This run uses the IHP SG13G2 PDK with a modified .lib file. The gates' delay, capacitance and power values were changed, so the results differ from those of the original IHP SG13G2. The other PDK files (.lef, .gds, wire RC) are unchanged.

[src/rtl/uart_rx_os.sv]
// uart_rx_os: oversampling UART receiver with majority-vote bit sampling.
//
// Frame: start bit, DATA_W data bits (LSB first), optional parity bit, one stop bit.
// Each bit lasts OVS sample ticks. A tick is one sysclk cycle in PSCALER. Each bit is
// decided by a 2-of-3 vote taken at ticks OVS/2-1, OVS/2 and OVS/2+1 of that bit.
//
// Ports:
//   sysclk        system clock, rising edge
//   reset         synchronous active-high reset
//   rx_i          asynchronous serial input, idle high
//   parity_en_i   parity bit present (latched at start-bit detect)
//   parity_odd_i  1 = odd parity, 0 = even (latched at start-bit detect)
//   data_o        received word, stable while valid_o
//   valid_o       word available, held until ready_i
//   ready_i       consumer accepts on valid_o & ready_i
//   parity_err_o  parity mismatch for the word on data_o
//   frame_err_o   stop bit voted 0 for the word on data_o
//   overrun_o     1-cycle pulse when a completed word is dropped
//   busy_o        receiver is inside a frame
//   break_o       line break seen (only with UART_RX_BREAK_DET_EN)
//
// Build option: define UART_RX_BREAK_DET_EN to turn all-zero frames with a zero stop
// bit into a break indication instead of a data word. Without it, break_o is tied 0.
module uart_rx_os #(
   parameter int unsigned PSCALER = 625,
   parameter int unsigned OVS     = 10,
   parameter int unsigned DATA_W  = 8
) (
   input  logic              sysclk,
   input  logic              reset,
   input  logic              rx_i,
   input  logic              parity_en_i,
   input  logic              parity_odd_i,
   output logic [DATA_W-1:0] data_o,
   output logic              valid_o,
   input  logic              ready_i,
   output logic              parity_err_o,
   output logic              frame_err_o,
   output logic              overrun_o,
   output logic              busy_o,
   output logic              break_o
);

   localparam int unsigned PW = (PSCALER > 1) ? $clog2(PSCALER) : 1;
   localparam int unsigned CW = $clog2(OVS);
   localparam int unsigned BW = $clog2(DATA_W);

   localparam logic [PW-1:0] PresLast = PW'(PSCALER - 1);
   localparam logic [CW-1:0] CntLast  = CW'(OVS - 1);
   localparam logic [CW-1:0] TapA     = CW'(OVS / 2 - 1);
   localparam logic [CW-1:0] TapB     = CW'(OVS / 2);
   localparam logic [CW-1:0] TapC     = CW'(OVS / 2 + 1);
   localparam logic [BW-1:0] BitLast  = BW'(DATA_W - 1);

   typedef enum logic [2:0] {StIdle, StStart, StData, StParity, StStop} state_e;

   state_e            state_q, state_d;
   logic              sync1_q, sync1_d, sync2_q, sync2_d;
   logic [PW-1:0]     presc_q, presc_d;
   logic [CW-1:0]     cnt_q, cnt_d;
   logic [BW-1:0]     bit_q, bit_d;
   logic [DATA_W-1:0] shift_q, shift_d;
   logic              vote_a_q, vote_a_d, vote_b_q, vote_b_d;
   logic              par_en_q, par_en_d, par_odd_q, par_odd_d;
   logic              pend_perr_q, pend_perr_d;   // parity result of the frame in flight
   logic [DATA_W-1:0] data_q, data_d;
   logic              valid_q, valid_d;
   logic              perr_q, perr_d, ferr_q, ferr_d;
   logic              ovr_q, ovr_d;

   logic              rx_s, tick, at_vote, maj, deliver, hold_idle;

   assign rx_s    = sync2_q;
   assign tick    = (presc_q == PresLast);
   assign at_vote = tick && (cnt_q == TapC);
   // Third vote is the live sample on the last tap tick.
   assign maj     = (vote_a_q & vote_b_q) | (vote_a_q & rx_s) | (vote_b_q & rx_s);

`ifdef UART_RX_BREAK_DET_EN
   logic brk_q, brk_d;
   assign hold_idle = brk_q;
   assign break_o   = brk_q;
`else
   assign hold_idle = 1'b0;
   assign break_o   = 1'b0;
`endif

   always_comb begin
      sync1_d     = rx_i;
      sync2_d     = sync1_q;
      presc_d     = tick ? '0 : presc_q + 1'b1;
      state_d     = state_q;
      cnt_d       = cnt_q;
      bit_d       = bit_q;
      shift_d     = shift_q;
      vote_a_d    = (tick && cnt_q == TapA) ? rx_s : vote_a_q;
      vote_b_d    = (tick && cnt_q == TapB) ? rx_s : vote_b_q;
      par_en_d    = par_en_q;
      par_odd_d   = par_odd_q;
      pend_perr_d = pend_perr_q;
      data_d      = data_q;
      valid_d     = valid_q;
      perr_d      = perr_q;
      ferr_d      = ferr_q;
      ovr_d       = 1'b0;
      deliver     = 1'b0;
`ifdef UART_RX_BREAK_DET_EN
      brk_d       = (brk_q && rx_s) ? 1'b0 : brk_q;
`endif

      if (valid_q && ready_i) valid_d = 1'b0;

      if (tick) begin
         if (state_q != StIdle) cnt_d = (cnt_q == CntLast) ? '0 : cnt_q + 1'b1;
         unique case (state_q)
            StIdle: begin
               if (!rx_s && !hold_idle) begin
                  state_d     = StStart;
                  cnt_d       = '0;
                  bit_d       = '0;
                  par_en_d    = parity_en_i;
                  par_odd_d   = parity_odd_i;
                  pend_perr_d = 1'b0;
               end
            end
            StStart: begin
               if (at_vote && maj) begin
                  // Start bit did not hold low through mid-bit: treat as a glitch.
                  state_d = StIdle;
                  cnt_d   = '0;
               end else if (cnt_q == CntLast) begin
                  state_d = StData;
               end
            end
            StData: begin
               if (at_vote) shift_d = {maj, shift_q[DATA_W-1:1]};
               if (cnt_q == CntLast) begin
                  if (bit_q == BitLast) state_d = par_en_q ? StParity : StStop;
                  else                  bit_d   = bit_q + 1'b1;
               end
            end
            StParity: begin
               if (at_vote) pend_perr_d = maj ^ (^shift_q) ^ par_odd_q;
               if (cnt_q == CntLast) state_d = StStop;
            end
            StStop: begin
               if (at_vote) begin
                  // Leave half a bit early so the next start edge is not missed.
                  state_d = StIdle;
                  cnt_d   = '0;
`ifdef UART_RX_BREAK_DET_EN
                  if (shift_q == '0 && !maj) brk_d   = 1'b1;
                  else                       deliver = 1'b1;
`else
                  deliver = 1'b1;
`endif
               end
            end
            default: begin
               state_d = StIdle;
               cnt_d   = '0;
            end
         endcase
      end

      if (deliver) begin
         if (valid_q && !ready_i) begin
            ovr_d = 1'b1;
         end else begin
            data_d  = shift_q;
            perr_d  = pend_perr_q;
            ferr_d  = !maj;
            valid_d = 1'b1;
         end
      end
   end

   always_ff @(posedge sysclk) begin
      if (reset) begin
         state_q     <= StIdle;
         sync1_q     <= 1'b1;
         sync2_q     <= 1'b1;
         presc_q     <= '0;
         cnt_q       <= '0;
         bit_q       <= '0;
         shift_q     <= '0;
         vote_a_q    <= 1'b0;
         vote_b_q    <= 1'b0;
         par_en_q    <= 1'b0;
         par_odd_q   <= 1'b0;
         pend_perr_q <= 1'b0;
         data_q      <= '0;
         valid_q     <= 1'b0;
         perr_q      <= 1'b0;
         ferr_q      <= 1'b0;
         ovr_q       <= 1'b0;
      end else begin
         state_q     <= state_d;
         sync1_q     <= sync1_d;
         sync2_q     <= sync2_d;
         presc_q     <= presc_d;
         cnt_q       <= cnt_d;
         bit_q       <= bit_d;
         shift_q     <= shift_d;
         vote_a_q    <= vote_a_d;
         vote_b_q    <= vote_b_d;
         par_en_q    <= par_en_d;
         par_odd_q   <= par_odd_d;
         pend_perr_q <= pend_perr_d;
         data_q      <= data_d;
         valid_q     <= valid_d;
         perr_q      <= perr_d;
         ferr_q      <= ferr_d;
         ovr_q       <= ovr_d;
      end
   end

`ifdef UART_RX_BREAK_DET_EN
   always_ff @(posedge sysclk) begin
      if (reset) brk_q <= 1'b0;
      else       brk_q <= brk_d;
   end
`endif

   assign data_o       = data_q;
   assign valid_o      = valid_q;
   assign parity_err_o = perr_q;
   assign frame_err_o  = ferr_q;
   assign overrun_o    = ovr_q;
   assign busy_o       = (state_q != StIdle);

endmodule

[config.mk]
export PLATFORM = ihp-sg13g2
export DESIGN_NAME = uart_rx_os
export DESIGN_NICKNAME = d
export VERILOG_FILES = /design/src/rtl/uart_rx_os.sv
export SDC_FILE = /design/constraint.sdc
export NUM_CORES = 1
export LEC_CHECK = 0
export ABC_AREA = 1
export BUFFER_PORTS_ARGS = -buffer_cell sg13g2_buf_1
export CAP_MARGIN = 20
export CORE_ASPECT_RATIO = 0.6
export CORE_UTILIZATION = 65
export CTS_BUF_LIST = sg13g2_buf_4
export DETAILED_ROUTE_END_ITERATION = 8
export GPL_TIMING_DRIVEN = 0
export LIB_FILES = /design/modified/sg13g2_stdcell_typ_1p20V_25C.lib
export PLACE_DENSITY = 0.85
export RECOVER_POWER = 50
export SYNTH_ARGS = -nofsm -noshare
export SYNTH_HDL_FRONTEND = slang
export SYNTH_SLANG_ARGS = --single-unit
export TNS_END_PERCENT = 30
[constraint.sdc]
create_clock -name sysclk -period 2.5 [get_ports sysclk]
set_input_delay 0.25 -clock sysclk [delete_from_list [all_inputs] [get_ports sysclk]]
set_output_delay 0.25 -clock sysclk [all_outputs]
set_load 0.03 [all_outputs]
[ihp-sg13g2_excerpts/config.mk]
# Some lines of ihp-sg13g2/config.mk
# A value set with ?= is a default, which the design's own settings replace.
export DONT_USE_CELLS += \
sg13g2_lgcp_1 \
sg13g2_sighold \
sg13g2_slgcp_1 \
sg13g2_dfrbp_2
export CORE_MARGIN ?= 17.5
export PLACE_DENSITY ?= 0.65
export MIN_ROUTING_LAYER    ?= Metal2
export MAX_ROUTING_LAYER    ?= Metal5
[ihp-sg13g2_excerpts/tech.lef]
# Some lines of ihp-sg13g2/lef/sg13g2_tech.lef
LAYER Metal2
  TYPE ROUTING ;
  DIRECTION VERTICAL ;
  PITCH 0.48 ;
  WIDTH 0.20 ;
END Metal2
LAYER Metal3
  TYPE ROUTING ;
  DIRECTION HORIZONTAL ;
  PITCH 0.42 ;
  WIDTH 0.20 ;
END Metal3
LAYER Metal4
  TYPE ROUTING ;
  DIRECTION VERTICAL ;
  PITCH 0.48 ;
  WIDTH 0.20 ;
END Metal4
LAYER Metal5
  TYPE ROUTING ;
  DIRECTION HORIZONTAL ;
  PITCH 0.42 ;
  WIDTH 0.20 ;
END Metal5
# Some lines of ihp-sg13g2/lef/sg13g2_stdcell.lef
SITE CoreSite
  CLASS CORE ;
  SIZE 0.48 BY 3.78 ;
END CoreSite
[ihp-sg13g2_excerpts/setRC.tcl]
# Some lines of ihp-sg13g2/setRC.tcl
# kohm/um and pF/um, for estimates until the routed wires are extracted.
set_layer_rc -layer Metal2 -resistance 2.53519E-03 -capacitance 1.69121E-04
set_layer_rc -layer Metal3 -resistance 1.54329E-03 -capacitance 1.82832E-04
set_layer_rc -layer Metal4 -resistance 6.31424E-04 -capacitance 1.66454E-04
set_layer_rc -layer Metal5 -resistance 6.84051E-04 -capacitance 8.57431E-05
set_wire_rc -signal -resistance 2.07259E-03 -capacitance 1.73072E-04
set_wire_rc -clock -resistance 2.48603E-03 -capacitance 1.44812E-04
[ihp-sg13g2_excerpts/modified/cells.lib]
/* Modified .lib (not the original IHP SG13G2 values) */
/* An excerpt, not the whole library; the values are the modified ones that the flow read. It holds,
   for a selection of cell families, the type with the most instances after synthesis of run 1. Some
   cells of the worst setup path after synthesis of run 1 are included. Delay tables are given for
   some arcs of that path, cut to the rows and columns near its slews and loads. Of an arc's
   conditions, only those that set its delay on the path are kept. The other tables are samples, cut
   to their first index points. Everything else is left out. */
/* /design/modified/sg13g2_stdcell_typ_1p20V_25C.lib (modified) */
library (sg13g2_stdcell_typ_1p20V_25C) {
  delay_model : table_lookup;
  capacitive_load_unit (1,pf);
  leakage_power_unit : "1pW";
  time_unit : "1ns";
  voltage_unit : "1V";
  input_threshold_pct_fall : 50;
  input_threshold_pct_rise : 50;
  nom_voltage : 1.2;
  output_threshold_pct_fall : 50;
  output_threshold_pct_rise : 50;
  slew_lower_threshold_pct_fall : 20;
  slew_lower_threshold_pct_rise : 20;
  slew_upper_threshold_pct_fall : 80;
  slew_upper_threshold_pct_rise : 80;
  power_lut_template (POWER_7x7ds1) {
    variable_1 : input_transition_time;
    variable_2 : total_output_net_capacitance;
  }
  lu_table_template (TIMING_DELAY_7x7ds1) {
    variable_1 : input_net_transition;
    variable_2 : total_output_net_capacitance;
  }
  power_lut_template (passive_POWER_7x1ds1) {
    variable_1 : input_transition_time;
  }
  cell (sg13g2_a21oi_1) {
    area : 9.072;
    cell_leakage_power : 141.951;
    pin (Y) {
      direction : "output";
      function : "!((A1*A2)+B1)";
      timing () {
        related_pin : "B1";
        timing_sense : negative_unate;
        timing_type : combinational;
        when : "(A1 * !A2)";
        cell_fall (TIMING_DELAY_7x7ds1) {
          index_1 ("0.0186, 0.0966");
          index_2 ("0.001, 0.0234");
          values ( \
            "0.0215933, 0.0721225", \
            "0.042727, 0.116907" \
          );
        }
      }
      internal_power () {
        related_pin : "B1";
        rise_power (POWER_7x7ds1) {
          index_1 ("0.0186, 0.0966");
          index_2 ("0.001, 0.0234");
          values ( \
            "0.00178587, 0.00214219", \
            "0.00173854, 0.00194401" \
          );
        }
      }
    }
    pin (A1) {
      direction : "input";
      capacitance : 0.0022303;
    }
    pin (A2) {
      direction : "input";
      capacitance : 0.00225662;
    }
    pin (B1) {
      direction : "input";
      capacitance : 0.00212993;
    }
  }
  cell (sg13g2_and2_1) {
    area : 9.072;
    cell_leakage_power : 235.313;
    pin (X) {
      direction : "output";
      function : "(A*B)";
      timing () {
        related_pin : "A";
        timing_sense : positive_unate;
        timing_type : combinational;
        cell_rise (TIMING_DELAY_7x7ds1) {
          index_1 ("0.0186, 0.0966");
          index_2 ("0.001, 0.0234, 0.039");
          values ( \
            "0.0556899, 0.113469, 0.150179", \
            "0.0827292, 0.141326, 0.177972" \
          );
        }
      }
    }
    pin (A) {
      direction : "input";
      capacitance : 0.00185607;
    }
    pin (B) {
      direction : "input";
      capacitance : 0.00185137;
    }
  }
  cell (sg13g2_buf_1) {
    area : 7.2576;
    cell_leakage_power : 134.587;
    pin (X) {
      direction : "output";
      function : "A";
    }
    pin (A) {
      direction : "input";
      capacitance : 0.00162964;
    }
  }
  cell (sg13g2_buf_4) {
    area : 14.5152;
    pin (X) {
      direction : "output";
      function : "A";
      timing () {
        related_pin : "A";
        timing_sense : positive_unate;
        timing_type : combinational;
        cell_fall (TIMING_DELAY_7x7ds1) {
          index_1 ("0.0186, 0.0966, 0.174");
          index_2 ("0.001, 0.0936");
          values ( \
            "0.0961647, 0.195035", \
            "0.153761, 0.254185", \
            "0.191769, 0.295404" \
          );
        }
      }
    }
    pin (A) {
      direction : "input";
      capacitance : 0.00266555;
    }
  }
  cell (sg13g2_dfrbpq_1) {
    area : 48.9888;
    cell_leakage_power : 403.308;
    pin (Q) {
      direction : "output";
      function : "IQ";
      timing () {
        related_pin : "CLK";
        timing_sense : non_unate;
        timing_type : rising_edge;
        cell_fall (TIMING_DELAY_7x7ds1) {
          index_1 ("0.0186, 0.0966");
          index_2 ("0.001, 0.0234");
          values ( \
            "0.171256, 0.232121", \
            "0.213002, 0.274007" \
          );
        }
      }
    }
    pin (CLK) {
      direction : "input";
      capacitance : 0.00188338;
      internal_power () {
        rise_power (passive_POWER_7x1ds1) {
          index_1 ("0.0186, 0.0966, 0.174");
          values ( \
            "0.00850604, 0.00820859, 0.00822891" \
          );
        }
      }
    }
    pin (D) {
      direction : "input";
      capacitance : 0.000965342;
    }
    pin (RESET_B) {
      direction : "input";
      capacitance : 0.00345893;
    }
    ff (IQ,IQN) {
      clear : "RESET_B'";
      clocked_on : "CLK";
      next_state : "D";
    }
  }
  cell (sg13g2_inv_1) {
    area : 5.4432;
    cell_leakage_power : 98.915;
    pin (Y) {
      direction : "output";
      function : "!(A)";
      internal_power () {
        related_pin : "A";
        rise_power (POWER_7x7ds1) {
          index_1 ("0.0186, 0.0966");
          index_2 ("0.001, 0.0234, 0.039");
          values ( \
            "0.00163984, 0.00210873, 0.00210228", \
            "0.00163935, 0.00184772, 0.00193051" \
          );
        }
      }
    }
    pin (A) {
      direction : "input";
      capacitance : 0.00217926;
    }
  }
  cell (sg13g2_inv_2) {
    area : 7.2576;
    pin (Y) {
      direction : "output";
      function : "!(A)";
      timing () {
        related_pin : "A";
        timing_sense : negative_unate;
        timing_type : combinational;
        cell_rise (TIMING_DELAY_7x7ds1) {
          index_1 ("0.0186, 0.0966");
          index_2 ("0.001, 0.0468");
          values ( \
            "0.0232463, 0.109593", \
            "0.0437625, 0.164731" \
          );
        }
      }
    }
    pin (A) {
      direction : "input";
      capacitance : 0.00431291;
    }
  }
  cell (sg13g2_nand2_1) {
    area : 7.2576;
    cell_leakage_power : 126.743;
    pin (Y) {
      direction : "output";
      function : "!(A*B)";
    }
    pin (A) {
      direction : "input";
      capacitance : 0.00199129;
    }
    pin (B) {
      direction : "input";
      capacitance : 0.0020549;
    }
  }
  cell (sg13g2_nand2_2) {
    area : 10.8864;
    pin (Y) {
      direction : "output";
      function : "!(A*B)";
      timing () {
        related_pin : "A";
        timing_sense : negative_unate;
        timing_type : combinational;
        cell_fall (TIMING_DELAY_7x7ds1) {
          index_1 ("0.0966, 0.174, 0.3294");
          index_2 ("0.001, 0.0468");
          values ( \
            "0.0642367, 0.224248", \
            "0.0798064, 0.271713", \
            "0.100763, 0.34639" \
          );
        }
      }
    }
    pin (A) {
      direction : "input";
      capacitance : 0.00385822;
    }
    pin (B) {
      direction : "input";
      capacitance : 0.00394206;
    }
  }
  cell (sg13g2_nor2_1) {
    area : 7.2576;
    cell_leakage_power : 89.5574;
    pin (Y) {
      direction : "output";
      function : "!(A+B)";
    }
    pin (A) {
      direction : "input";
      capacitance : 0.00279743;
    }
    pin (B) {
      direction : "input";
      capacitance : 0.00268554;
    }
  }
  cell (sg13g2_nor2_2) {
    area : 10.8864;
    pin (Y) {
      direction : "output";
      function : "!(A+B)";
      timing () {
        related_pin : "A";
        timing_sense : negative_unate;
        timing_type : combinational;
        cell_rise (TIMING_DELAY_7x7ds1) {
          index_1 ("0.0186, 0.0966");
          index_2 ("0.001, 0.0234");
          values ( \
            "0.0421522, 0.113637", \
            "0.0671191, 0.146481" \
          );
        }
      }
    }
    pin (A) {
      direction : "input";
      capacitance : 0.00533905;
    }
    pin (B) {
      direction : "input";
      capacitance : 0.00515597;
    }
  }
  cell (sg13g2_o21ai_1) {
    area : 9.072;
    cell_leakage_power : 224.153;
    pin (Y) {
      direction : "output";
      function : "!((A1+A2)*B1)";
      timing () {
        related_pin : "A2";
        timing_sense : negative_unate;
        timing_type : combinational;
        cell_rise (TIMING_DELAY_7x7ds1) {
          index_1 ("0.0186, 0.0966");
          index_2 ("0.001, 0.0234");
          values ( \
            "0.0725199, 0.268291", \
            "0.108993, 0.31247" \
          );
        }
      }
    }
    pin (A1) {
      direction : "input";
      capacitance : 0.00323669;
    }
    pin (A2) {
      direction : "input";
      capacitance : 0.00320698;
    }
    pin (B1) {
      direction : "input";
      capacitance : 0.00308124;
    }
  }
  cell (sg13g2_tiehi) {
    area : 7.2576;
    cell_leakage_power : 56.9048;
    pin (L_HI) {
      direction : "output";
      function : "1";
    }
  }
  cell (sg13g2_xnor2_1) {
    area : 14.5152;
    cell_leakage_power : 167.5;
    pin (Y) {
      direction : "output";
      function : "!(A^B)";
      timing () {
        related_pin : "A";
        timing_sense : non_unate;
        timing_type : combinational;
        cell_rise (TIMING_DELAY_7x7ds1) {
          index_1 ("0.0186, 0.0966, 0.174");
          index_2 ("0.001, 0.0234");
          values ( \
            "0.0576599, 0.1976", \
            "0.0868541, 0.231698", \
            "0.10499, 0.261149" \
          );
        }
      }
    }
    pin (A) {
      direction : "input";
      capacitance : 0.00545314;
    }
    pin (B) {
      direction : "input";
      capacitance : 0.00493566;
    }
  }
}
# results with the modified .lib
======== After elaboration in Yosys (flattened, before gate mapping) ========
Index checks and enable logic that the tools add are counted.
Widths: inputs -> output; s select.
cells by class
  $add $sub $neg .......................... 3
  multiply operators ...................... 0
  divide/modulo/power cells ............... 0
  order comparisons ....................... 0
  equality and inequality tests ........... 18
  shift-type cells ........................ 0
  mux-type cells .......................... 29
  bitwise gates (word level) .............. 10
  reduce and logical (&&, ||, !) cells .... 22
operators with widths
  operator               number
  $mux 3                 11
  $mux 4                 5
  $pmux 4 s4             1
  $pmux 3 s5             1
  $ne 2x2->1 const B     7
  $eq 4x3->1 const B     3
  $add 10x1->10 const B  1
  $eq 10x10->1 const B   1
  $mux 1                 9
  $reduce_xor 8->1       1
  $reduce_and 7->1       1
  $eq 3x2->1 const B     2
  $eq 3x3->1 const B     2
  $logic_and 1x1->1      6
  $pmux 3 s2             1
  $reduce_and 3->1       2
  $reduce_or 2->1        3
  $reduce_and 5->1       1
  $add 4x1->4 const B    1
  $eq 4x4->1 const B     1
  $reduce_and 4->1       1
  $reduce_bool 2->1      2
  $add 3x1->3 const B    1
  $and 1x1->1            3
  10 further kinds       15
word-level totals
  bits in registers ....................... 47
  bits in latches ......................... 0
  RAM bits ................................ 0
  ROM bits ................................ 0
  input port bits ......................... 6
  output and inout port bits .............. 14
  logic and storage cells ................. 99
  memories ................................ 0

======== Depth between registers and ports, before layout ========
Gate-level depths: netlist of run 1.
  word-level depth ........................ 7
  depth in mapped cells ................... 11
  gate-level depth less buffers ........... 11

======== Worst setup path before layout of run 1 ========
OpenSTA, ideal clock, no wires.
  path kind ............................... register to register
  start point ............................. register presc_q[0]
  end point ............................... register data_q[0] (netlist: data_o[0])
  setup time .............................. 135 ps
  arrival ................................. 1118 ps
  data required time ...................... 2365 ps
  setup slack ............................. 1246 ps
  cell stages (with the launch flop) ...... 10
  buffers on the path ..................... 1
  clock period less this slack ............ 1254 ps
  path through ............................ dfrbpq_1 -> nor2_2 -> nand3_1 -> nor3_2 -> nand2_2 -> inv_2 -> nand3_1 -> buf_4 -> o21ai_1 -> a21oi_1
between the ends
  cells in the longest elaborated chain, start to end .. 6
ends and longest elaborated chain
  item                          line  text
  start, declared               59    logic [PW-1:0] presc_q, presc_d;
  start signal, assigned        201   presc_q <= presc_d;
  $eq 10x10->1 *                74    assign tick = (presc_q == PresLast);
  $logic_and 1x1->1             75    assign at_vote = tick && (cnt_q == TapC);
  $mux 1                        147   if (at_vote) begin
  $mux 1                        115   unique case (state_q)
  $mux 1 *                      113   if (tick) begin
  $reduce_and 2->1 (no line) *  n/a
  end signal, assigned          210   data_q <= data_d;
  end, declared                 66    logic [DATA_W-1:0] data_q, data_d;
Mark *: on every way between the ends. The rest lies on a longest branch, timed or not.
A chain may end at the register's enable or synchronous reset.

======== Worst setup path after layout of run 1 ========
  start point ............................. register presc_q[0]
  end point ............................... register data_q[1] (netlist: data_o[1])
The elaborated chain is that of the path after synthesis.

======== The excerpt's cells in the synthesized netlist of run 1 ========
cells by type
  cell                           number  area of all instances (sq um)
  inv_1                          52      283.0
  dfrbpq_1                       47      2302.5
  a21oi_1                        43      390.1
  nor2_1                         36      261.3
  nand2_1                        23      166.9
  o21ai_1                        20      181.4
  xnor2_1                        10      145.2
  and2_1                         7       63.5
  nor2_2                         5       54.4
  buf_1                          5       36.3
  buf_4                          3       43.5
  nand2_2                        2       21.8
  inv_2                          2       14.5
  tiehi                          1       7.3
  types not in the excerpt (13)  36      361.0
  all cells                      292     4332.7

======== Worst setup path after synthesis of run 1, arc by arc ========
OpenSTA, ideal clock, no wires.
start of the path
  path kind ............................... register to register
  clock arrival at the launching flip-flop .. 0.0000 ns
arcs
  cell      timing arc  edges         input slew (ns)  load (pF)  arc delay (ns)
  dfrbpq_1  CLK -> Q    rise -> fall  0.0000           0.0102     0.1862
  nor2_2    A -> Y      fall -> rise  0.0453           0.0049     0.0636
  nand3_1   C -> Y      rise -> fall  0.0442           0.0100     0.1593
  nor3_2    C -> Y      fall -> rise  0.1410           0.0100     0.1298
  nand2_2   A -> Y      rise -> fall  0.1228           0.0088     0.0986
  inv_2     A -> Y      fall -> rise  0.0739           0.0062     0.0505
  nand3_1   A -> Y      rise -> fall  0.0398           0.0051     0.1008
  buf_4     A -> X      fall -> fall  0.0958           0.0323     0.1871
  o21ai_1   A2 -> Y     fall -> rise  0.0635           0.0022     0.1041
  a21oi_1   B1 -> Y     rise -> fall  0.0808           0.0010     0.0384
end of the path
  arrival ................................. 1.1184 ns
  data required time ...................... 2.3647 ns
  setup slack ............................. 1.2463 ns

# results with the modified .lib
==> impl_metrics.yaml, run 1 <==
floorplan:
  taps: 0
  die_width_um: 140
  rows: 16
  die_h_um: 98.2
  die_area_um2: 13800
  io_pins: 20
  core_um2: 6360
  start_util_pct: 68.2
detailed_routing:
  drtIter0Drc: 117
  avgRoutedWirePerCell_um: 17.7
  dr_total_vias: 1939
  viasPerCell: 5.20
  drtAntennaViolNets: 0
  firstDrtPassIters: 4
  wirelength_um: 6590
  drcViolationCount: 0
setup_path:
  cpLargestDelayFamily: "simple AND/OR/NAND/NOR gates"
  critPathMaxStageDelay_ns: 0.22
  crit_top_cell: "nand3_1"
  worstSetupPathType: "reg2reg"
  crit_chain: "nor2_1 > nand3_1 > nor3_1 > nand2_1 > inv_1 > nand3_1 > buf_4 > buf_1 > o21ai_1 > a21oi_1"
  arrival_ns: 2.19
  cp_slowest_cell: "dfrbpq_1"
  timing.critical_path.buf_inv: 3
  worst_ep_required_time_ns: 2.72
  cp-start-kind: "flop"
  endpoint_kind: "flop"
  critPathMaxFanout: 8
timing:
  clock.fmax_mhz: 506
  fin_crit_sh_pct: 79.0
  grt_setup_unrepaired: "false"
  slew-limit-headroom_pct: 88.3
  skew_ns: 0.0102
  hold_viol_final: 0
  tns_ns: 0
  setup_viol: 0
  timing.hold.ws_ns: 0.101
  drv_slew: 0
  finalCriticalPeriod_ns: 1.98
  worstMarginPinSlew_ns: 0.295
  drv_fanout: 0
  setup_slack_ns: 0.525
placed_design:
  gp_congestion: 0.467
  io_buffers: 18
  dp_cells: 363
  preCtsSetupSlack_ns: 0.678
  hpwl_um: 5240
clock_tree:
  path_clk_slew_ns: 0.06
  clock_latency_ns: 0.36
  numCtsBuffers: 9
  clockBufferDepth: 2
  post_cts_resized: 0
  cts-root-buf: "buf_4"
  postCtsSetupRepairBufs: 0
  cts_hold_buf: 0
  cts_num_sinks: 47
  htreeDepth: 3
  cts_tree: "done"
cells_and_area:
  seqCellArea_um2: 2300
  area_growth_pct: 14.4
  layout_commonest_cell: "inv_1"
  fill_cells: 278
  final_cells: 373
  final_nets: 380
  antenna_cells: 0
  drive_above_1_share_pct: 4.83
  multiInputGateArea_um2: 1610
  finish.utilization_pct: 77.9
  final_cell_mix: "inv_1, dfrbpq_1, tiehi"
global_routing:
  grt_pass1_wl_um: 11000
  antenna_found_initial: 0
  grt_usage_pct: 7.25
  grt_max_degree: 9
  grt-ovfl-total: 0
  grt_pass1_vias: 2010
logic_synthesis:
  synth.distinct_cells: 27
  ys_warn_count: 1
  postSynthRegisterBits: 47
  syn_area_per_cell_um2: 14.8
  syn_area_um2: 4330
  syn-instance-count: 292
  synth_seq_area_share_pct: 53.1
job:
  maxCapViolCount: 0
power_and_ir_drop:
  leakage_nw: 110
  vdd_drop_max_uv: 3090
  p_per_area_nw_per_um2: 215
worst_hold_path:
  hp-class: "in2reg"
run_status:
  status: "finished, final reports clean"
-- cells by family (layout without fill, tap and decap cells) --
family	Yosys count	count (layout)	synth area share (%)
simple gates	103	103	19.9
flops	47	47	53.1
compound gates	66	66	14.0
buf+inv	63	98	8.92
xor+xnor	11	11	3.69
other cells	2	48	0.335
-- layout make-up --
cell class	count	area share, %
tie cells	48	7.03
plain buffers	9	1.65
clock inverters	1	0.110
multi-input cells	180	32.5
flip-flops and latches	47	46.5
clock buffers	9	2.64
repair buffers	25	3.66
inverters	54	5.93
-- worst reg2reg max path, stage delays in order, from the launching register on --
cell and delay (ns):
dfrbpq_1 0.22, nor2_1 0.11, nand3_1 0.18, nor3_1 0.20, nand2_1 0.17, inv_1 0.11
nand3_1 0.14, buf_4 0.18, buf_1 0.22, o21ai_1 0.22, a21oi_1 0.08
-- Yosys cell counts (all sizes together) --
library cell,n,area (um2)
nor3,15,143
nor2,41,316
tiehi,1,7.26
tielo,1,7.26
a22oi,2,21.7
dfrbpq,47,2300
nor2b,5,52.6
and2,7,63.5
inv,54,298
xnor2,10,145
nor4,3,32.7
nand2,25,189
o21ai,20,181
a221oi,1,14.5
xor2,1,14.5
nand3,5,45.4
nand2b,1,9.07
buf,9,88.9
a21oi,43,390
nand4,1,10.9
-- report_power, final --
part | total (mW) | switching [mW] | internal, mW
Sequential | 0.780 | 0.00181 | 0.778
Combinational | 0.0268 | 0.0199 | 0.00684
Clock | 0.257 | 0.122 | 0.135
Total | 1.06 | 0.144 | 0.920
-- final timing paths --
path | depth (start not counted) | slack, ns | end | from
worst max-delay path | 10 | 0.52 | data_o[1] | presc_q[0]
worst min-delay path | 3 | 0.10 | sync1_q | rx_i
worst max register to register | 10 | 0.52 | data_o[1] | presc_q[0]
worst min register to register | 2 | 0.31 | rx_s | sync1_q
-- layer usage --
metal | wire length, um | share of wire (%) | track usage (%)
Metal3 | 3340 | 51 | 13.1
Metal4 | 177 | 2.7 | 0.175
Metal2 | 3080 | 47 | 16.1
Metal5 | 0 | 0 | 0
-- flip-flops by register name, indices dropped and copies added (netlist names) --
signal / cells
vote_b_q: 1
vote_a_q: 1
frame_err_o: 1
presc_q: 10
overrun_o: 1
pend_perr_q: 1
data_o: 8
parity_err_o: 1
bit_q: 3
rx_s: 1
par_odd_q: 1
valid_o: 1
sync1_q: 1
shift_q: 8
state_q: 3
par_en_q: 1
cnt_q: 4
-- per-stage QoR --
stage | cell area [um2] | total power, mW
floorplan | 4670 | 0.812
global placement | 4800 | 0.818
detailed placement | 4850 | 0.820
CTS | 4980 | 1.07
global route | 4960 | 1.11
finish | 4960 | 1.06
Note: power is estimated with default switching activity, not from simulation.
==> inputs of run 2 (changes only) <==
--- a/config.mk
+++ b/config.mk
@@ -9,12 +9,12 @@
 export BUFFER_PORTS_ARGS = -buffer_cell sg13g2_buf_1
 export CAP_MARGIN = 20
 export CORE_ASPECT_RATIO = 0.6
-export CORE_UTILIZATION = 65
+export CORE_UTILIZATION = 55
 export CTS_BUF_LIST = sg13g2_buf_4
 export DETAILED_ROUTE_END_ITERATION = 8
 export GPL_TIMING_DRIVEN = 0
 export LIB_FILES = /design/modified/sg13g2_stdcell_typ_1p20V_25C.lib
-export PLACE_DENSITY = 0.85
+export PLACE_DENSITY = 0.76
 export RECOVER_POWER = 50
 export SYNTH_ARGS = -nofsm -noshare
 export SYNTH_HDL_FRONTEND = slang
==> constraint.sdc (replaced) <==
create_clock -name sysclk -period 1.8 [get_ports sysclk]
set_input_delay 0.18 -clock sysclk [delete_from_list [all_inputs] [get_ports sysclk]]
set_output_delay 0.18 -clock sysclk [all_outputs]
set_load 0.03 [all_outputs]
# results with the modified .lib
==> impl_metrics.yaml, run 2 (synthesized netlist as in run 1, its figures left out) <==
cells_and_area:
  final_cell_mix: "inv_1, dfrbpq_1, tiehi"
  final_cell_area_um2: 5020
  regMostFlops: "presc_q"
  final_cells: 375
  final_nets: 382
  fill_cells: 386
  largest_reg_flops: 10
  area_growth_pct: 15.8
  drive_above_1_share_pct: 7.47
  antenna_cells: 0
  layout_commonest_cell: "inv_1"
clock_tree:
  cts-root-buf: "buf_4"
  cts_tree: "done"
  numCtsBuffers: 9
  path_clk_slew_ns: 0.07
  clockBufferDepth: 2
  clock_latency_ns: 0.37
  htreeDepth: 3
  cts_num_sinks: 47
placed_design:
  io_buffers: 18
  dp_cells: 363
  hpwl_um: 5520
  dpl_cell_area_um2: 4850
  gp_congestion: 0.465
floorplan:
  taps: 0
  rows: 17
  die_width_um: 150
  die_h_um: 104
  core_um2: 7340
  start_util_pct: 59.0
  die_area_um2: 15500
  io_pins: 20
global_routing:
  antenna_found_initial: 0
  grt-ovfl-total: 0
  grt_pass1_wl_um: 11500
  grt_pass1_vias: 2085
  grt_max_degree: 9
  grt_usage_pct: 6.65
timing:
  timing.hold.ws_ns: 0.0532
  slew-limit-headroom_pct: 88.1
  finalCriticalPeriod_ns: 1.67
  grt_setup_unrepaired: "false"
  skew_ns: 0.0101
  tns_ns: 0
  worstMarginPinSlew_ns: 0.300
  hold_viol_final: 0
  clock.fmax_mhz: 600
  drv_fanout: 0
  fin_crit_sh_pct: 92.6
  drv_slew: 0
  setup_viol: 0
setup_path:
  cp_slowest_cell: "dfrbpq_1"
  crit_chain: "nor2_1 > nand3_1 > nor3_2 > nand2_2 > nor2_1 > inv_2 > buf_4 > buf_2 > o21ai_1 > a21oi_1"
  arrival_ns: 1.90
  worst_ep_required_time_ns: 2.03
  worstSetupPathType: "reg2reg"
  critPathMaxStageDelay_ns: 0.23
  critPathMaxFanout: 8
  cp-start-kind: "flop"
  worst-r2r-cell-count: 10
  crit_top_cell: "nor2_1"
  endpoint_kind: "flop"
detailed_routing:
  wl_metal4_um: 255
  wl_metal2_um: 3110
  drcViolationCount: 0
  avgRoutedWirePerCell_um: 18.4
  viasPerCell: 5.31
  firstDrtPassIters: 4
  dr_total_vias: 1990
  dr_wl_metal3_um: 3520
  drtAntennaViolNets: 0
  drtIter0Drc: 101
  wirelength_um: 6900
worst_hold_path:
  holdPathStages: 3
  hp-class: "in2reg"
run_status:
  status: "finished, final reports clean"
job:
  maxCapViolCount: 0
power_and_ir_drop:
  leakage_nw: 162
  total_power_mw: 1.49
  vdd_drop_max_uv: 3030
  p_per_area_nw_per_um2: 297
[run 2: critical path: cells and delay by family, from the launching register on]
kind	cells	cell delay (ns)
AND/OR/NAND/NOR	5	0.67
buffers and inverters	3	0.46
flip-flops	1	0.23
AO/OA/AOI/OAI	2	0.17
[run 2: worst paths after layout]
path / startpoint / end / slack, ns
worst max register to register: presc_q[2] / shift_q[5] / 0.13
worst max-delay path: presc_q[2] / shift_q[5] / 0.13
worst min-delay path: parity_odd_i / par_odd_q / 0.05
worst min register to register: sync1_q / rx_s / 0.31
[run 2: power breakdown]
group          internal, mW  total (mW)  switching (mW)
Combinational        0.0109      0.0399          0.0289
Sequential             1.08        1.08         0.00285
Clock                 0.187       0.365           0.178
[run 2: per-layer routing]
metal	part of all wire [%]	track usage (%)	up-vias
Metal3	51	12.5	50
Metal5	0.14	0	-
Metal4	3.7	0.118	2
Metal2	45	14.0	858
Metal1	-	-	1080
[run 2: repair_timing]
action                                  in CTS  in global routing
endpoints found under the hold margin        0                  1
resized for setup                            0                  4
hold buffers                                 0                  1
setup buffers                                0                  1
endpoints found under the setup margin       0                 10
[run 2: final cells by class]
type / instances / area, um2 / area share, %
inverters: 54 / 298 / 5.93
plain buffers: 9 / 88.9 / 1.77
repair buffers: 27 / 216 / 4.30
tie cells: 48 / 348 / 6.94
multi-input cells: 180 / 1630 / 32.5
flip-flops and latches: 47 / 2300 / 45.9
clock buffers: 9 / 131 / 2.60
clock inverters: 1 / 5.44 / 0.108
[run 2: per-stage QoR]
| step | utilization (%) | worst slack (ns) |
|---|---|---|
| floorplan | - | 0.546 |
| global placement | 65.3 | 0.328 |
| detailed placement | 66.0 | 0.0554 |
| CTS | 67.9 | 0.0516 |
| global route | 68.4 | 0.0116 |
| finish | 68.4 | 0.133 |
==> inputs of run 3 (changes only) <==
--- a/config.mk
+++ b/config.mk
@@ -9,12 +9,12 @@
 export BUFFER_PORTS_ARGS = -buffer_cell sg13g2_buf_1
 export CAP_MARGIN = 20
 export CORE_ASPECT_RATIO = 0.6
-export CORE_UTILIZATION = 55
+export CORE_UTILIZATION = 60
 export CTS_BUF_LIST = sg13g2_buf_4
 export DETAILED_ROUTE_END_ITERATION = 8
 export GPL_TIMING_DRIVEN = 0
 export LIB_FILES = /design/modified/sg13g2_stdcell_typ_1p20V_25C.lib
-export PLACE_DENSITY = 0.76
+export PLACE_DENSITY = 0.79
 export RECOVER_POWER = 50
 export SYNTH_ARGS = -nofsm -noshare
 export SYNTH_HDL_FRONTEND = slang
==> constraint.sdc (replaced) <==
create_clock -name sysclk -period 1.65 [get_ports sysclk]
set_input_delay 0.165 -clock sysclk [delete_from_list [all_inputs] [get_ports sysclk]]
set_output_delay 0.165 -clock sysclk [all_outputs]
set_load 0.03 [all_outputs]
# results with the modified .lib
==> impl_metrics.yaml, run 3 (synthesized netlist as in run 1, its figures left out) <==
clock_tree:
  clockBufferDepth: 2
  cts_tree: "done"
  htreeDepth: 3
  numCtsBuffers: 9
  cts-root-buf: "buf_4"
  cts_num_sinks: 47
  path_clk_slew_ns: 0.06
  clock_latency_ns: 0.35
power_and_ir_drop:
  leakage_nw: 146
  total_power_mw: 1.63
  netSwitchingFraction_pct: 14.0
  p_per_area_nw_per_um2: 315
  switchingPower_mw: 0.227
  clkPwrFrac_pct: 24.4
  seqPwrFrac_pct: 72.8
  p_comb_share_pct: 2.8
  p_int_mw: 1.40
  vdd_drop_max_uv: 3900
floorplan:
  core_um2: 7030
  taps: 0
  io_pins: 20
  rows: 17
  die_h_um: 101
  die_width_um: 145
  die_area_um2: 14600
  start_util_pct: 61.6
detailed_routing:
  drtIter0Drc: 109
  wl_metal2_um: 3240
  avgRoutedWirePerCell_um: 17.8
  viasPerCell: 5.18
  wl_metal4_um: 235
  dr_total_vias: 1993
  drcViolationCount: 0
  dr_wl_metal3_um: 3380
  firstDrtPassIters: 4
  top_layer_used: "Metal4"
  drtAntennaViolNets: 0
  wirelength_um: 6850
cells_and_area:
  seqCellArea_um2: 2310
  largest_reg_flops: 10
  final_nets: 392
  area_growth_pct: 19.0
  drive_above_1_share_pct: 7.79
  finish.utilization_pct: 73.3
  antenna_cells: 0
  fill_cells: 323
  regMostFlops: "presc_q"
  final_cell_mix: "inv_1, tiehi, dfrbpq_1"
  layout_commonest_cell: "inv_1"
  multiInputGateArea_um2: 1630
job:
  maxCapViolCount: 0
setup_path:
  critPathMaxFanout: 8
  timing.critical_path.buf_inv: 3
  arrival_ns: 1.76
  worstSetupPathType: "reg2reg"
  cp_slowest_cell: "dfrbpq_2"
  cpLargestDelayFamily: "simple AND/OR/NAND/NOR gates"
  worst_ep_required_time_ns: 1.87
  crit_chain: "nor2_2 > nand3_1 > nor3_2 > nand2_2 > inv_4 > nand3_1 > buf_8 > buf_16 > o21ai_1 > a21oi_1"
  critPathMaxStageDelay_ns: 0.23
  reg2reg_slack_ns: 0.10
  crit_top_cell: "nand3_1"
  endpoint_kind: "flop"
  cp-start-kind: "flop"
timing:
  skew_ns: 0.0101
  drv_fanout: 0
  clock.fmax_mhz: 647
  setup_viol: 0
  hold_viol_final: 0
  worstMarginPinSlew_ns: 0.276
  finalCriticalPeriod_ns: 1.55
  grt_setup_unrepaired: "true"
  slew-limit-headroom_pct: 89.0
  drv_slew: 0
  fin_crit_sh_pct: 93.7
  tns_ns: 0
global_routing:
  grt_pass1_wl_um: 11400
  antenna_found_initial: 0
  grt-ovfl-total: 0
  grt_max_degree: 9
  grt_pass1_vias: 1993
  grt_usage_pct: 6.83
placed_design:
  gp_congestion: 0.474
  io_buffers: 18
  hpwl_um: 5450
worst_hold_path:
  hp-class: "in2reg"
run_status:
  status: "finished, final reports clean"
[run 3: layout make-up]
class / count / share of cell area, %
timing repair buffer: 37 / 6.47
tie: 48 / 6.76
buffer: 9 / 1.90
clock inverter: 1 / 0.106
multi-input combinational: 180 / 31.6
clock buffer: 9 / 2.53
inverter: 54 / 5.91
sequential: 47 / 44.7
[run 3: tightest hold or removal path, delay by kind of cell]
| family | cells | cell delay, ns |
|---|---|---|
| buffers and inverters | 2 | 0.13 |
| AND/OR/NAND/NOR | 1 | 0.06 |
[run 3: per-stage QoR]
| stage | setup slack, ns | area, um2 | std cells | hold WS, ns |
|---|---|---|---|---|
| after CTS | 0.00337 | 5000 | 375 | 0.00979 |
| after global placement | 0.208 | 4800 | 356 | 0.293 |
| after global routing | -0.0698 | 5160 | 385 | 0.0181 |
| after detailed placement | -0.132 | 4850 | 363 | 0.298 |
| final | 0.104 | 5160 | 385 | 0.0333 |
| after floorplan | 0.396 | 4670 | 338 | 0.276 |
[run 3: path summary, 6_finish.rpt]
kind	start	end	cells after the start
setup / recovery	presc_q[0]	data_o[3]	10
hold / removal	rx_i	sync1_q	3
hold reg to reg	bit_q[2]	bit_q[2]	2
setup reg to reg	presc_q[0]	data_o[3]	10
[run 3: repair_timing]
| item | CTS | global route |
|---|---|---|
| hold endpoints to repair | 0 | 2 |
| hold buffers | 0 | 2 |
| setup buffers | 2 | 8 |
| resized for setup | 1 | 11 |
| pin swaps | 2 | 5 |
| setup endpoints to repair | 10 | 20 |
[run 3: power groups by stage]
stage          registers, mW  logic (mW)  clock network, mW
4_1_cts                 1.18      0.0394              0.409
5_1_grt                 1.18      0.0544              0.457
3_3_place_gp            1.20      0.0357                  0
6_report                1.18      0.0463              0.396
3_5_place_dp            1.20      0.0394                  0
2_1_floorplan           1.20      0.0267                  0
[run 3: per-layer routing]
metal	vias up	global-route usage, %
Metal5	-	0
Metal4	0	0
Metal3	36	12.1
Metal2	858	15.6
Metal1	1099	-
